<file path="config.mk">
export PLATFORM = ihp-sg13g2
export DESIGN_NAME = alu_issue_arbiter_flat
export DESIGN_NICKNAME = d
export VERILOG_FILES = /design/src/rtl/alu_issue_arbiter_if.sv /design/src/rtl/alu_issue_arbiter.sv /design/src/flat_wrapper.sv
export SDC_FILE = /design/constraint.sdc
export NUM_CORES = 1
export LEC_CHECK = 0
export BUFFER_PORTS_ARGS = -buffer_cell sg13g2_buf_2
export CAP_MARGIN = 20
export CORE_MARGIN = 30
export CORE_UTILIZATION = 50
export CTS_BUF_LIST = sg13g2_buf_4
export CTS_CLUSTER_DIAMETER = 120
export DETAILED_ROUTE_END_ITERATION = 10
export GPL_TIMING_DRIVEN = 0
export MAX_ROUTING_LAYER = Metal4
export PLACE_DENSITY = 0.84
export SETUP_SLACK_MARGIN = 0.15
export SYNTH_ARGS = -nofsm -noshare
export SYNTH_HDL_FRONTEND = slang
export SYNTH_SLANG_ARGS = --single-unit
</file>
<file path="constraint.sdc">
create_clock -name clk -period 1.1 [get_ports clk]
set_clock_uncertainty 0.05 [all_clocks]
set_input_delay 0.22 -clock clk [delete_from_list [all_inputs] [get_ports clk]]
set_output_delay 0.22 -clock clk [all_outputs]
set_load 0.02 [all_outputs]
</file>
<file path="src/rtl/alu_issue_arbiter_if.sv">
// Bundle of the request, ALU and response channels around alu_issue_arbiter.
//   req_valid/req_ready : per-requester handshake, packed op/a/b per requester
//   alu_op_*            : operands driven to the shared combinational ALU
//   alu_out/alu_*flags  : ALU result and flags returned to the arbiter
//   resp_*              : valid/ready response channel tagged with requester id
//   busy                : arbiter is not idle
// slave  = arbiter side, master = issue/ALU/consumer side.
interface alu_issue_arbiter_if #(
  parameter int unsigned NUM_REQ = 2,
  parameter int unsigned ID_W    = 1
);
  logic [NUM_REQ-1:0]    req_valid;
  logic [NUM_REQ-1:0]    req_ready;
  logic [5*NUM_REQ-1:0]  req_op;
  logic [32*NUM_REQ-1:0] req_a;
  logic [32*NUM_REQ-1:0] req_b;

  logic [4:0]            alu_op_code;
  logic [31:0]           alu_op_a;
  logic [31:0]           alu_op_b;
  logic [31:0]           alu_out;
  logic                  alu_carry;
  logic                  alu_overflow;
  logic                  alu_parity;
  logic                  alu_neg;

  logic                  resp_valid;
  logic                  resp_ready;
  logic [ID_W-1:0]       resp_id;
  logic [31:0]           resp_data;
  logic [4:0]            resp_flags;
  logic                  resp_err;
  logic                  busy;

  modport slave (
    input  req_valid, req_op, req_a, req_b,
    input  alu_out, alu_carry, alu_overflow, alu_parity, alu_neg,
    input  resp_ready,
    output req_ready, alu_op_code, alu_op_a, alu_op_b,
    output resp_valid, resp_id, resp_data, resp_flags, resp_err, busy
  );

  modport master (
    output req_valid, req_op, req_a, req_b,
    output alu_out, alu_carry, alu_overflow, alu_parity, alu_neg,
    output resp_ready,
    input  req_ready, alu_op_code, alu_op_a, alu_op_b,
    input  resp_valid, resp_id, resp_data, resp_flags, resp_err, busy
  );
endinterface

</file>
<file path="src/rtl/alu_issue_arbiter.sv">
// Round-robin arbiter sharing one combinational 32-bit ALU among NUM_REQ requesters.
// Ports:
//   clk   : system clock, rising edge
//   rst_n : asynchronous active-low reset
//   bus   : alu_issue_arbiter_if.slave (request, ALU and response channels)
// Flow: IDLE grants and latches one op into the ALU input registers, EXEC captures the
// ALU result/flags one cycle later, RESP holds the tagged response until accepted.
module alu_issue_arbiter #(
  parameter int unsigned NUM_REQ = 2,
  parameter int unsigned ID_W    = 1
) (
  input logic                 clk,
  input logic                 rst_n,
  alu_issue_arbiter_if.slave  bus
);

  typedef enum logic [1:0] {StIdle, StExec, StResp} state_e;

  localparam logic [NUM_REQ-1:0] ReqOne    = NUM_REQ'(1);
  localparam logic [ID_W-1:0]    LastReset = ID_W'(NUM_REQ - 1);
  localparam logic [4:0]         OpAdd     = 5'd16;
  localparam logic [4:0]         OpSub     = 5'd17;

  state_e          state_q, state_d;
  // last_grant doubles as the pending id: it is written on every transfer and not
  // touched again until the next IDLE transfer.
  logic [ID_W-1:0] last_grant_q, last_grant_d;
  logic [4:0]      alu_op_code_q, alu_op_code_d;
  logic [31:0]     alu_op_a_q, alu_op_a_d;
  logic [31:0]     alu_op_b_q, alu_op_b_d;
  logic            resp_valid_q, resp_valid_d;
  logic [ID_W-1:0] resp_id_q, resp_id_d;
  logic [31:0]     resp_data_q, resp_data_d;
  logic [4:0]      resp_flags_q, resp_flags_d;
  logic            resp_err_q, resp_err_d;
  logic            busy_q, busy_d;

  logic               grant_vld;
  logic [ID_W-1:0]    grant_idx;
  logic [NUM_REQ-1:0] req_ready;
  logic [NUM_REQ-1:0] valid_rot;
  logic [31:0]        search_idx;
  logic [4:0]         op_sel;
  logic [31:0]        a_sel;
  logic [31:0]        b_sel;
  logic               op_reserved;
  logic               carry_ok;

  // Search from last_grant+1 with wrap; first valid requester wins.
  always_comb begin
    grant_vld  = 1'b0;
    grant_idx  = '0;
    valid_rot  = '0;
    search_idx = '0;
    for (int unsigned k = 1; k <= NUM_REQ; k++) begin
      search_idx = (32'(last_grant_q) + k) % NUM_REQ;
      valid_rot  = bus.req_valid >> search_idx;
      if (!grant_vld && valid_rot[0]) begin
        grant_vld = 1'b1;
        grant_idx = ID_W'(search_idx);
      end
    end
  end

  // Gated by rst_n so req_ready reads 0 while reset is held.
  always_comb begin
    req_ready = '0;
    if (rst_n && (state_q == StIdle) && grant_vld) begin
      req_ready = ReqOne << grant_idx;
    end
  end

  always_comb begin
    op_sel = 5'(bus.req_op >> (32'd5 * 32'(grant_idx)));
    a_sel  = 32'(bus.req_a >> (32'd32 * 32'(grant_idx)));
    b_sel  = 32'(bus.req_b >> (32'd32 * 32'(grant_idx)));
  end

  // Reserved op codes: 9-15 and 20-31.
  always_comb begin
    op_reserved = ((alu_op_code_q >= 5'd9) && (alu_op_code_q <= 5'd15)) ||
                  (alu_op_code_q >= 5'd20);
    // The ALU carry line is only meaningful for ADD/SUB; otherwise it is stale.
    carry_ok    = (alu_op_code_q == OpAdd) || (alu_op_code_q == OpSub);
  end

  always_comb begin
    state_d       = state_q;
    last_grant_d  = last_grant_q;
    alu_op_code_d = alu_op_code_q;
    alu_op_a_d    = alu_op_a_q;
    alu_op_b_d    = alu_op_b_q;
    resp_valid_d  = resp_valid_q;
    resp_id_d     = resp_id_q;
    resp_data_d   = resp_data_q;
    resp_flags_d  = resp_flags_q;
    resp_err_d    = resp_err_q;

    case (state_q)
      StIdle: begin
        if (grant_vld) begin
          alu_op_code_d = op_sel;
          alu_op_a_d    = a_sel;
          alu_op_b_d    = b_sel;
          last_grant_d  = grant_idx;
          state_d       = StExec;
        end
      end
      StExec: begin
        resp_data_d  = bus.alu_out;
        resp_flags_d = {(bus.alu_out == 32'd0), bus.alu_neg, bus.alu_parity,
                        bus.alu_overflow, (carry_ok & bus.alu_carry)};
        resp_err_d   = op_reserved;
        resp_id_d    = last_grant_q;
        resp_valid_d = 1'b1;
        state_d      = StResp;
      end
      StResp: begin
        if (bus.resp_ready) begin
          resp_valid_d  = 1'b0;
          alu_op_code_d = 5'd0;
          alu_op_a_d    = 32'd0;
          alu_op_b_d    = 32'd0;
          state_d       = StIdle;
        end
      end
      default: state_d = StIdle;
    endcase

    busy_d = (state_d != StIdle);
  end

  always_ff @(posedge clk or negedge rst_n) begin
    if (!rst_n) begin
      state_q       <= StIdle;
      last_grant_q  <= LastReset;
      alu_op_code_q <= 5'd0;
      alu_op_a_q    <= 32'd0;
      alu_op_b_q    <= 32'd0;
      resp_valid_q  <= 1'b0;
      resp_id_q     <= '0;
      resp_data_q   <= 32'd0;
      resp_flags_q  <= 5'd0;
      resp_err_q    <= 1'b0;
      busy_q        <= 1'b0;
    end else begin
      state_q       <= state_d;
      last_grant_q  <= last_grant_d;
      alu_op_code_q <= alu_op_code_d;
      alu_op_a_q    <= alu_op_a_d;
      alu_op_b_q    <= alu_op_b_d;
      resp_valid_q  <= resp_valid_d;
      resp_id_q     <= resp_id_d;
      resp_data_q   <= resp_data_d;
      resp_flags_q  <= resp_flags_d;
      resp_err_q    <= resp_err_d;
      busy_q        <= busy_d;
    end
  end

  assign bus.req_ready   = req_ready;
  assign bus.alu_op_code = alu_op_code_q;
  assign bus.alu_op_a    = alu_op_a_q;
  assign bus.alu_op_b    = alu_op_b_q;
  assign bus.resp_valid  = resp_valid_q;
  assign bus.resp_id     = resp_id_q;
  assign bus.resp_data   = resp_data_q;
  assign bus.resp_flags  = resp_flags_q;
  assign bus.resp_err    = resp_err_q;
  assign bus.busy        = busy_q;

endmodule

</file>
<file path="src/flat_wrapper.sv">
// flat-port wrapper written by rule: the top's interface ports become plain ports
module alu_issue_arbiter_flat 
#(
  parameter int unsigned NUM_REQ = 2,
  parameter int unsigned ID_W    = 1
)
  (clk, rst_n, bus_req_valid, bus_req_op, bus_req_a, bus_req_b, bus_alu_out, bus_alu_carry, bus_alu_overflow, bus_alu_parity, bus_alu_neg, bus_resp_ready, bus_req_ready, bus_alu_op_code, bus_alu_op_a, bus_alu_op_b, bus_resp_valid, bus_resp_id, bus_resp_data, bus_resp_flags, bus_resp_err, bus_busy);
  alu_issue_arbiter_if #(.NUM_REQ(NUM_REQ), .ID_W(ID_W)) bus_i ();
  input logic clk;
  input logic rst_n;
  input wire logic [$bits(bus_i.req_valid)-1:0] bus_req_valid;
  input wire logic [$bits(bus_i.req_op)-1:0] bus_req_op;
  input wire logic [$bits(bus_i.req_a)-1:0] bus_req_a;
  input wire logic [$bits(bus_i.req_b)-1:0] bus_req_b;
  input wire logic [$bits(bus_i.alu_out)-1:0] bus_alu_out;
  input wire logic [$bits(bus_i.alu_carry)-1:0] bus_alu_carry;
  input wire logic [$bits(bus_i.alu_overflow)-1:0] bus_alu_overflow;
  input wire logic [$bits(bus_i.alu_parity)-1:0] bus_alu_parity;
  input wire logic [$bits(bus_i.alu_neg)-1:0] bus_alu_neg;
  input wire logic [$bits(bus_i.resp_ready)-1:0] bus_resp_ready;
  output wire logic [$bits(bus_i.req_ready)-1:0] bus_req_ready;
  output wire logic [$bits(bus_i.alu_op_code)-1:0] bus_alu_op_code;
  output wire logic [$bits(bus_i.alu_op_a)-1:0] bus_alu_op_a;
  output wire logic [$bits(bus_i.alu_op_b)-1:0] bus_alu_op_b;
  output wire logic [$bits(bus_i.resp_valid)-1:0] bus_resp_valid;
  output wire logic [$bits(bus_i.resp_id)-1:0] bus_resp_id;
  output wire logic [$bits(bus_i.resp_data)-1:0] bus_resp_data;
  output wire logic [$bits(bus_i.resp_flags)-1:0] bus_resp_flags;
  output wire logic [$bits(bus_i.resp_err)-1:0] bus_resp_err;
  output wire logic [$bits(bus_i.busy)-1:0] bus_busy;
  assign bus_i.req_valid = bus_req_valid;
  assign bus_i.req_op = bus_req_op;
  assign bus_i.req_a = bus_req_a;
  assign bus_i.req_b = bus_req_b;
  assign bus_i.alu_out = bus_alu_out;
  assign bus_i.alu_carry = bus_alu_carry;
  assign bus_i.alu_overflow = bus_alu_overflow;
  assign bus_i.alu_parity = bus_alu_parity;
  assign bus_i.alu_neg = bus_alu_neg;
  assign bus_i.resp_ready = bus_resp_ready;
  assign bus_req_ready = bus_i.req_ready;
  assign bus_alu_op_code = bus_i.alu_op_code;
  assign bus_alu_op_a = bus_i.alu_op_a;
  assign bus_alu_op_b = bus_i.alu_op_b;
  assign bus_resp_valid = bus_i.resp_valid;
  assign bus_resp_id = bus_i.resp_id;
  assign bus_resp_data = bus_i.resp_data;
  assign bus_resp_flags = bus_i.resp_flags;
  assign bus_resp_err = bus_i.resp_err;
  assign bus_busy = bus_i.busy;
  alu_issue_arbiter #(.NUM_REQ(NUM_REQ), .ID_W(ID_W)) u_core (.clk(clk), .rst_n(rst_n), .bus(bus_i));
endmodule
</file>
; ---- Word level (Yosys, flattened, before mapping)
; Index checks and enable logic that the tools add are counted.
[classes]
shift = 6
n_mux = 18
eq_ne = 6
multipliers = 1
add_sub_neg = 2
reduce_logical = 15
n_lt_le_gt_ge = 3
n_bitwise = 1
[ops]
columns = cell, count
row1 = $pmux W32 S2, 2
row2 = $shr A64 B6 Y32, 2
row3 = $mux W32, 3
row4 = $logic_not A32 Y1, 1
row5 = $eq A5 B5 Y1 const B, 2
row6 = $mux W5, 2
row7 = $pmux W5 S2, 1
row8 = $shr A10 B4 Y5, 1
row9 = $mux W2, 3
row10 = $pmux W2 S3, 1
row11 = $reduce_bool A2 Y1, 3
row12 = $ge A5 B4 Y1 const B, 1
row13 = $ge A5 B5 Y1 const B, 1
row14 = $le A5 B4 Y1 const B, 1
row15 = $mux W1, 5
row16 = $logic_and A1 B1 Y1, 4
row17 = $mul A3 B1 Y4 const A, 1
row18 = $reduce_and A2 Y1, 2
row19 = $shr A2 B1 Y1, 2
row20 = $reduce_and A3 Y1, 1
row21 = $add A1 B1 Y1 const B, 2
row22 = $eq A2 B1 Y1 const B, 1
row23 = $eq A2 B2 Y1 const B, 1
row24 = $logic_not A2 Y1, 1
row25 = 7 further kinds, 8
[word_totals]
register_bits = 113
word_cells = 63
output_inout_bits = 112
in_bits = 179

; ---- Longest topological paths before layout
; Gate-level depths: netlist of run 1.
[depth]
ltp_word = 10
depth_mapped = 7
ltp_nobuf = 5

; ---- Worst setup path before layout of run 1
; Ideal clock, no wire load.
[synth_timing]
path_kind = input to output
from = input bus_req_valid[0]
to = output bus_req_ready[0]
path_slack_ns = 0.050
required_time_ns = 0.830
stages = 5
n_path_buf = 2
arrival_time_ns = 0.780
cell_sequence = inv_2 o21ai_1 buf_8 buf_16 nor2b_1
[synth_via]
elab_chain_len = 7
elab_cells_between_ends = 11
classes_between = shift: 3 / mux: 5 / reduce/logical: 3
[synth_lines]
columns = element, line_no
row1 = start: declaration, flat_wrapper.sv:11  ; input wire logic [$bits(bus_i.req_valid)-1:0] bus_req_valid;
row2 = $shr A2 B1 Y1, alu_issue_arbiter.sv:57  ; valid_rot = bus.req_valid >> search_idx;
row3 = $mux W1, alu_issue_arbiter.sv:58  ; if (!grant_vld && valid_rot[0]) begin
row4 = $logic_not A1 Y1, alu_issue_arbiter.sv:58
row5 = $logic_and A1 B1 Y1, alu_issue_arbiter.sv:58
row6 = $mux W1, alu_issue_arbiter.sv:58
row7 = $shl A1 B1 Y2 / $logic_and A1 B1 Y1 (equally long branches), "alu_issue_arbiter.sv:69, alu_issue_arbiter.sv:68"
row8 = $mux W2 (*), alu_issue_arbiter.sv:68  ; if (rst_n && (state_q == StIdle) && grant_vld) begin
row9 = end: declaration, flat_wrapper.sv:21  ; output wire logic [$bits(bus_i.req_ready)-1:0] bus_req_ready;
; Every way passes the cells marked *; elsewhere a longest branch is shown, timed or not.

; ---- Worst setup path after layout of run 1
[layout_timing]
from = register u_core.last_grant_q
to = output bus_req_ready[0]
[layout_via]
elab_chain_len = 8
elab_cells_between_ends = 13
classes_between = add/sub: 2 / shift: 3 / mux: 5 / reduce/logical: 3
[layout_lines]
columns = element, line_no
row1 = start: declaration, alu_issue_arbiter.sv:27  ; logic [ID_W-1:0] last_grant_q, last_grant_d;
row2 = start signal: assignment, alu_issue_arbiter.sv:136  ; last_grant_q <= LastReset;
row3 = start signal: assignment, alu_issue_arbiter.sv:148  ; last_grant_q <= last_grant_d;
row4 = $add A1 B1 Y1, alu_issue_arbiter.sv:56  ; search_idx = (32'(last_grant_q) + k) % NUM_REQ;
row5 = $shr A2 B1 Y1, alu_issue_arbiter.sv:57
row6 = $mux W1, alu_issue_arbiter.sv:58
row7 = $logic_not A1 Y1, alu_issue_arbiter.sv:58
row8 = $logic_and A1 B1 Y1, alu_issue_arbiter.sv:58
row9 = $mux W1, alu_issue_arbiter.sv:58
row10 = $shl A1 B1 Y2 / $logic_and A1 B1 Y1 (equally long branches), "alu_issue_arbiter.sv:69, alu_issue_arbiter.sv:68"
row11 = $mux W2 (*), alu_issue_arbiter.sv:68
; Marks and branches as above.

==> results of run 1 <==
-- layer usage --
layer	track usage (%)	vias up	wire length, um
Metal4	0	0	1170
Metal3	16.9	171	16600
Metal2	24.4	2968	21000
Metal1	-	2873	-
Metal5	-	-	0
-- flip-flops by register name, indices dropped and copies added, names as in the netlist --
register and cells:
u_core.bus.resp_valid 1, u_core.bus.resp_id 1, u_core.bus.busy 1, u_core.bus.alu_op_code 5
u_core.bus.resp_data 32, u_core.bus.resp_flags 5, u_core.bus.alu_op_b 32, u_core.last_grant_q 1
u_core.bus.resp_err 1, u_core.state_q 2, u_core.bus.alu_op_a 32
-- cell usage in the layout, fill, tap and decap left out --
| master | count |
|---|---|
| buf_2 | 192 |
| inv_1 | 154 |
| buf_8 | 135 |
| dfrbpq_2 | 108 |
| mux2_1 | 105 |
| buf_1 | 88 |
| o21ai_1 | 72 |
| nand2_1 | 64 |
| buf_4 | 55 |
| dlygate4sd3_1 | 32 |
| buf_16 | 21 |
| nand2_2 | 11 |
| nor4_1 | 7 |
| dfrbpq_1 | 5 |
| nand2b_1 | 3 |
| a21oi_1 | 3 |
| nor2_2 | 2 |
| nor2b_2 | 2 |
| nor3_1 | 2 |
| a21o_1 | 2 |
| nand4_1 | 2 |
| or2_1 | 1 |
| inv_2 | 1 |
| inv_8 | 1 |
| a22oi_1 | 1 |
| nand3_1 | 1 |
| or3_1 | 1 |
| nor2_1 | 1 |
| nor4_2 | 1 |
| nor3_2 | 1 |
-- power by group --
part	total (mW)	internal (mW)	switching, mW
sequential	9.73	8.62	1.11
combinational	11.0	6.58	4.43
clock	3.01	1.66	1.35
total	23.8	16.9	6.89
-- metrics by stage --
step / cell area [um2] / instances / hold slack, ps
after floorplan: 10400 / 565 / 222
after global placement: 13100 / 855 / 219
after detailed placement: 13400 / 901 / 224
after CTS: 15900 / 998 / 0.0461
after global routing: 17900 / 1074 / -11.5
final: 17900 / 1074 / 16.1
-- timing repair --
action	in CTS	in global routing
gates resized for setup	164	171
hold buffers	15	17
setup buffers	18	59
pin swaps	2	3
setup endpoints to repair	164	245
endpoints found under the hold margin	15	17
-- final cells by class --
type	instances	area [um2]	area share [%]
clock buffer	49	711	3.97
timing repair buffer	445	6380	35.6
sequential	113	5730	32.0
multi-input combinational	282	3470	19.4
buffer	29	751	4.19
clock inverter	15	81.6	0.456
inverter	141	782	4.37
-- path summary, 6_finish.rpt --
| check | end | startpoint | slack, ps | depth (start not counted) |
|---|---|---|---|---|
| worst max-delay path | bus_req_ready[0] | u_core.last_grant_q | -440 | 7 |
| worst min-delay path | u_core.bus.resp_data[31] | bus_alu_out[31] | 20 | 2 |
| worst min register to register | u_core.bus.alu_op_b[29] | u_core.bus.alu_op_b[29] | 250 | 2 |
| worst max register to register | u_core.bus.alu_op_b[19] | u_core.last_grant_q | -420 | 12 |
| max in group asynchronous | u_core.bus.alu_op_a[5] | rst_n | 130 | 6 |
| min in group asynchronous | u_core.bus.resp_flags[3] | rst_n | 290 | 3 |
-- logic make-up after synthesis --
| family | share of synthesized area (%) |
|---|---|
| muxes | 18.3 |
| AOI/OAI and AO/OA | 6.87 |
| buffers and inverters | 13.9 |
| and+or+nand+nor | 7.85 |
| DFF | 53.1 |
==> flow_summary.json, run 1 <==
{
  "cp_cell_sequence": "o21ai_1 > buf_8 > buf_16 > buf_16 > buf_16 > nor2b_2 > buf_8",
  "cts.sinks": 113,
  "place_congestion": 0.793,
  "synthFlopType": "dfrbpq_1",
  "drc": 0,
  "tns_ps": -21360,
  "synth_most_common_cell": "inv_1",
  "clk_pin_slew_ps": 40,
  "drt.antenna.violating_nets": 0,
  "tightestPinTransition_ps": 337,
  "cp-end-kind": "primary output",
  "p_leak_nw": 423,
  "htreeDepth": 5,
  "ys_seq_area_share_pct": 53.1,
  "drive_gt1_share_pct": 49.3,
  "fin_util_pct": 86.6,
  "status": "finished, violations left",
  "cp.arrival_ps": 1270,
  "crit_family": "buffers and inverters",
  "grt_pass1_vias": 5736,
  "n_antenna_cell": 0,
  "setup_violations": 72,
  "yosys-top-cells-area": "dfrbpq_1, mux2_1, inv_1",
  "clock_path_buffers": 3,
  "ioPinCount": 291,
  "antenna_found_initial": 0,
  "wl_per_cell_um": 36.1,
  "die_area_mm2": 0.0418,
  "numCtsBuffers": 49,
  "dpl_worst_slack_ps": -877,
  "drv_fanout": 1,
  "netlist_instances": 565,
  "required_ps": 830,
  "first_pass_iters": 4,
  "grt_setup_unrepaired": "true",
  "path_class": "reg -> out",
  "cts_tree": "built",
  "grt_pass1_wl_mm": 46.2,
  "crit_slowest_cell": "dfrbpq_2",
  "syn_area_per_cell_um2": 18.5,
  "powerDensity_mw_per_mm2": 1330,
  "core_area_mm2": 0.0207,
  "synth_commonest_cells": "inv_1, dfrbpq_1, mux2_1",
  "timing.final.crit_period_ps": 1540,
  "grt_use_total_pct": 14.1,
  "clock-root-buffer": "buf_4",
  "period_share_pct": 140,
  "max_stage_delay_ps": 190,
  "yosysTopAreaCell": "dfrbpq_1",
  "synth_warnings": 1,
  "wirelength_mm": 38.8,
  "tap-cell-count": 0,
  "cp-start-kind": "flip-flop",
  "p_total_mw": 23.8,
  "synthToLayoutAreaGrowth_pct": 71.7,
  "drt_iter0_markers": 416,
  "crit_buf_inv": 5,
  "hp-class": "in -> reg",
  "timing.final.ws_setup_ps": -438,
  "start_util_pct": 50.4,
  "slew_viol_final": 0,
  "finalHoldViolCount": 0,
  "vdd_drop_max_mv": 13.3,
  "post_drt_via_cell_ratio": 5.60,
  "crit_top_cell": "buf_16",
  "rows": 38,
  "insertion_delay_ps": 370,
  "fill_cells": 575,
  "max-slew-margin-rel_pct": 86.6,
  "ys_types": 24,
  "synth_top_area_share_pct": 53.1,
  "synth.ff_latch_count": 113,
  "overflow": 0,
  "crit_fanout": 3,
  "vias": 6012,
  "max_freq_ghz": 0.650,
  "violations": "max-fanout violations, negative setup slack",
  "maxCapViolCount": 0,
  "die_height_um": 204,
  "port_buffers": 290,
  "netlist_area_mm2": 0.0104,
  "synth_nets": 744,
  "post-dp-hpwl_mm": 25.3,
  "nets": 1240,
  "die_x_um": 204,
  "grt_start_max_net_pins": 17
}
No activity file was read; power rests on OpenSTA's default activity.
==> inputs of run 2 (changes only) <==
TNS_END_PERCENT = 1   (was default)
==> run 2 against run 1 <==
The flow still finishes with violations (max-fanout violations, negative setup slack). Power shrank 3.7%. Sequential cell count is the same. First-iteration DRC count shrank 16%. Non-clock buffer count shrank 77. Largest cell class unchanged.
==> flow_summary.json, run 2 (same netlist as run 1, synthesis figures left out) <==
{
  "p_total_mw": 22.9,
  "post_drt_via_cell_ratio": 5.58,
  "dpl_worst_slack_ps": -850,
  "nets": 1163,
  "cts_tree": "built",
  "grt_pass1_vias": 5767,
  "p_leak_nw": 457,
  "fill_cells": 694,
  "antenna_found_initial": 0,
  "n_antenna_cell": 0,
  "grt_start_max_net_pins": 17,
  "layout.cells.most_common_list": "buf_2, inv_1, buf_8, mux2_1, dfrbpq_2",
  "crit_slowest_cell": "dfrbpq_2",
  "period_share_pct": 135,
  "timing.final.crit_period_ps": 1490,
  "fin_cells": 997,
  "hold_start": "bus_alu_out[3]",
  "place_congestion": 0.804,
  "r2r_cells": 8,
  "maxCapViolCount": 0,
  "start_util_pct": 50.4,
  "tap-cell-count": 0,
  "finalHoldViolCount": 0,
  "grt_pass1_wl_mm": 48.6,
  "cts.sinks": 113,
  "drc": 0,
  "crit_family": "buffers and inverters",
  "setup_violations": 67,
  "mostFrequentLayoutCell": "buf_2",
  "crit_buf_inv": 5,
  "path_class": "reg -> out",
  "violations": "max-fanout violations, negative setup slack",
  "drt_iter0_markers": 350,
  "hp-class": "in -> reg",
  "post-dp-hpwl_mm": 25.5,
  "min_to": "u_core.bus.resp_data[3]",
  "powerDensity_mw_per_mm2": 1360,
  "max_freq_ghz": 0.673,
  "max-slew-margin-rel_pct": 87.9,
  "cp-end-kind": "primary output",
  "insertion_delay_ps": 380,
  "reg2reg_slack_ps": -210,
  "timing.final.ws_setup_ps": -385,
  "cp-start-kind": "flip-flop",
  "grt_use_total_pct": 14.9,
  "wirelength_mm": 36.9,
  "overflow": 0,
  "grt_setup_unrepaired": "true",
  "numCtsBuffers": 49,
  "die_height_um": 204,
  "max_stage_delay_ps": 190,
  "htreeDepth": 5,
  "slew_viol_final": 0,
  "die_x_um": 204,
  "status": "finished, violations left",
  "drt.antenna.violating_nets": 0,
  "core_area_mm2": 0.0207,
  "wl_per_cell_um": 37.0,
  "placedCellCount": 899,
  "tightestPinTransition_ps": 304,
  "vias": 5566,
  "r2r_end": "u_core.bus.alu_op_b[4]",
  "first_pass_iters": 5,
  "clk_pin_slew_ps": 40,
  "clock_path_buffers": 3,
  "rows": 38,
  "required_ps": 830,
  "drive_gt1_share_pct": 50.6,
  "synthToLayoutAreaGrowth_pct": 61.4,
  "r2r-start": "u_core.last_grant_q",
  "drv_fanout": 1,
  "cp.arrival_ps": 1220,
  "tns_ps": -8590,
  "vdd_drop_max_mv": 46.4,
  "port_buffers": 290,
  "clock-root-buffer": "buf_4",
  "ioPinCount": 291,
  "cp_cell_sequence": "o21ai_1 > buf_8 > buf_16 > buf_16 > buf_16 > nor2b_2 > buf_8",
  "crit_top_cell": "buf_16",
  "whs_path_depth": 2,
  "hold_slack_ps": 15.1,
  "crit_fanout": 3,
  "die_area_mm2": 0.0418
}
-- run 2: cell count changes in the layout (fill, tap and decap cells not counted), moves of 3 or more --
cell / before / now
buf_1: 88 / 26
dfrbpq_1: 5 / 17
dfrbpq_2: 108 / 96
buf_16: 21 / 11
buf_8: 135 / 129
buf_4: 55 / 58
dlygate4sd3_1: 32 / 29
-- run 2: worst reg2reg max path: cells and delay by family (launching register included) --
family | cells | stage delay, ps
AOI/OAI and AO/OA | 2 | 240
DFF | 1 | 190
muxes | 1 | 220
buffers and inverters | 5 | 480
-- run 2: through the flow --
step / util, % / instance area, um2
global placement: 63.2 / 13100
detailed placement: 64.7 / 13400
floorplan: - / 10400
CTS: 77.5 / 16000
finish: 81.4 / 16800
global route: 81.4 / 16800
-- run 2: metal layers --
layer | global-route usage (%) | share of wire (%) | vias up | routed length (um)
Metal1 | - | - | 2718 | -
Metal2 | 27.1 | 54 | 2697 | 20000
Metal3 | 16.9 | 43 | 151 | 15800
Metal4 | 0.0526 | 3.0 | 0 | 1090
Metal5 | - | 0 | - | 0
-- run 2: power breakdown --
group	switching, mW	internal (mW)
sequential	1.17	8.59
combinational	4.11	6.02
clock	1.33	1.66
-- run 2: worst max-delay path by stage --
stage / from / end / slack [ps] / cells past startpoint
detailed placement: bus_req_valid[0] / u_core.bus.alu_op_b[18] / -850 / 9
global placement: rst_n / bus_req_ready[1] / -1100 / 4
CTS: u_core.last_grant_q / bus_req_ready[0] / -390 / 7
floorplan: bus_req_valid[0] / bus_req_ready[0] / 100 / 5
finish: u_core.last_grant_q / bus_req_ready[0] / -390 / 7
global route: u_core.last_grant_q / bus_req_ready[0] / -440 / 7
-- run 2: area by class of cell --
type	count	area [um2]	area share (%)
Sequential cell	113	5710	33.9
Timing Repair Buffer	368	5370	31.9
Multi-Input combinational cell	282	3470	20.6
Inverter	141	771	4.58
Buffer	29	713	4.24
Clock buffer	49	711	4.23
Clock inverter	15	81.6	0.485
-- run 2: what timing repair did --
action                                  CTS  global route
hold buffers                             20             9
endpoints found under the hold margin    20             9
endpoints found under the setup margin  190           215
pin swaps                                 2             0
resized for setup                       188            96
setup buffers                             5             0
==> inputs of run 3 (changes only) <==
==> constraint.sdc (replaced) <==
create_clock -name clk -period 1.1 [get_ports clk]
set_clock_uncertainty 0.05 [all_clocks]
set_input_delay 0.11 -clock clk [delete_from_list [all_inputs] [get_ports clk]]
set_output_delay 0.11 -clock clk [all_outputs]
set_load 0.02 [all_outputs]
==> run 3 against run 2 <==
The flow still finishes with violations (max-fanout violations, negative setup slack). Sequential share of layout area down 2.6 points. Non-clock buffer count up 153. Via count up 25%. Final cell count up 15%. Hold slack better by 21 ps. Register-to-register slack worse by 80 ps.
==> flow_summary.json, run 3 (same netlist as run 1, synthesis figures left out) <==
{
  "status": "finished, violations left",
  "violations": "max-fanout violations, negative setup slack",
  "clock_path_buffers": 3,
  "vias": 6933,
  "grt_start_max_net_pins": 17,
  "drv_fanout": 1,
  "slew_viol_final": 0,
  "cts.sinks": 113,
  "grt_use_total_pct": 18.9,
  "path_class": "reg -> out",
  "port_buffers": 290,
  "cp_cell_sequence": "o21ai_1 > buf_8 > buf_16 > buf_16 > buf_16 > nor2b_2 > buf_8",
  "clock-root-buffer": "buf_4",
  "die_height_um": 204,
  "layout.cells.most_common_list": "buf_2, dlygate4sd3_1, inv_1, dfrbpq_1, mux2_1",
  "die_x_um": 204,
  "first_pass_iters": 5,
  "insertion_delay_ps": 390,
  "grt_pass1_wl_mm": 61.5,
  "clk_pin_slew_ps": 40,
  "n_antenna_cell": 0,
  "die_area_mm2": 0.0418,
  "setup_violations": 71,
  "min_to": "u_core.bus.resp_flags[4]",
  "cp-start-kind": "flip-flop",
  "hold_start": "bus_alu_out[16]",
  "tap-cell-count": 0,
  "maxCapViolCount": 0,
  "cp.arrival_ps": 1270,
  "drt.antenna.violating_nets": 0,
  "hold_slack_ps": 36.2,
  "placed_area_mm2": 0.0134,
  "regArea_mm2": 0.00555,
  "tightestPinTransition_ps": 254,
  "rows": 38,
  "numCtsBuffers": 49,
  "finalHoldViolCount": 0,
  "grt_setup_unrepaired": "true",
  "timing.final.crit_period_ps": 1430,
  "fill_cells": 579,
  "powerDensity_mw_per_mm2": 1160,
  "wirelength_mm": 44.1,
  "crit_top_cell": "buf_16",
  "cp-end-kind": "primary output",
  "post_drt_via_cell_ratio": 6.03,
  "r2r-start": "u_core.last_grant_q",
  "start_util_pct": 50.4,
  "wl_per_cell_um": 38.3,
  "r2r_end": "u_core.bus.alu_op_a[13]",
  "hp-class": "in -> reg",
  "post-dp-hpwl_mm": 25.8,
  "mostFrequentLayoutCell": "buf_2",
  "core_area_mm2": 0.0207,
  "p_leak_nw": 416,
  "place_congestion": 0.805,
  "drc": 0,
  "overflow": 0,
  "ioPinCount": 291,
  "max_stage_delay_ps": 190,
  "required_ps": 940,
  "htreeDepth": 5,
  "period_share_pct": 130,
  "vdd_drop_max_mv": 17.4,
  "grt_pass1_vias": 7020,
  "max-slew-margin-rel_pct": 89.9,
  "max_freq_ghz": 0.701,
  "crit_fanout": 5,
  "crit_slowest_cell": "dfrbpq_2",
  "synthToLayoutAreaGrowth_pct": 69.5,
  "nets": 1316,
  "cts_tree": "built",
  "fin_area_mm2": 0.0177,
  "drt_iter0_markers": 610,
  "whs_path_depth": 5,
  "timing.final.ws_setup_ps": -326,
  "r2r_cells": 9,
  "reg2reg_slack_ps": -290,
  "antenna_found_initial": 0,
  "drive_gt1_share_pct": 36.3,
  "multi_input_area_mm2": 0.00348
}
[run 3: cell types whose count changed in the layout (fill, tap and decap cells not counted), moves of 2 or more]
cell           before  now
dfrbpq_1           17  107
buf_8             129   21
dlygate4sd3_1      29  175
buf_4              58   56
buf_2             193  300
buf_1              26   32
dfrbpq_2           96    6
buf_16             11   15
[run 3: layout make-up]
class                      count  area share (%)
inverter                     141            4.36
clock inverter                15           0.462
multi-input combinational    282            19.7
clock buffer                  49            4.02
sequential                   113            31.4
timing repair buffer         521            35.8
buffer                        29            4.30
[run 3: what timing repair did]
item	4_1_cts	5_1_grt
endpoints found under the hold margin	109	0
endpoints found under the setup margin	102	106
pin swaps	7	6
setup buffers	9	2
gates resized for setup	58	24
hold buffers	175	0
[run 3: how the worst max path moves through the flow]
| stage | slack [ps] | end | depth (start not counted) | start |
|---|---|---|---|---|
| finish | -330 | bus_req_ready[0] | 7 | u_core.last_grant_q |
| floorplan | 160 | u_core.bus.alu_op_a[0] | 5 | u_core.last_grant_q |
| CTS | -270 | bus_req_ready[0] | 7 | u_core.last_grant_q |
| global route | -370 | bus_req_ready[0] | 7 | u_core.last_grant_q |
| global placement | -840 | bus_req_ready[0] | 4 | rst_n |
| detailed placement | -740 | u_core.bus.alu_op_a[4] | 9 | bus_req_valid[0] |
[run 3: per-layer routing]
layer   vias up  routed length (um)  track usage (%)
Metal1     3029                   -                -
Metal3      461               18800             20.5
Metal5        -                   0                -
Metal2     3443               21400             33.7
Metal4        0                3900             2.04
[run 3: report_power, final]
group | switching, mW | internal (mW)
Clock | 1.32 | 1.66
Sequential | 0.798 | 8.29
Combinational | 4.33 | 4.08
Total | 6.45 | 14.0
[run 3: metrics by stage]
step                TNS, ps  cells  util [%]  setup slack (ps)  total power, mW
floorplan                 0    565         -               162             12.9
global placement     -76320    855      63.1              -842             15.5
detailed placement   -41860    900      64.7              -737             15.9
CTS                   -2820   1148      84.6              -266             19.6
global route         -13600   1150      85.5              -365             21.2
finish               -11870   1150      85.5              -326             20.5
[run 3: critical path, delay by kind of cell, from the launching register on]
kind	cells	cell delay [ps]
buffers and inverters	5	420
flip-flops	1	190
AO/OA/AOI/OAI	1	160
AND/OR/NAND/NOR	1	120
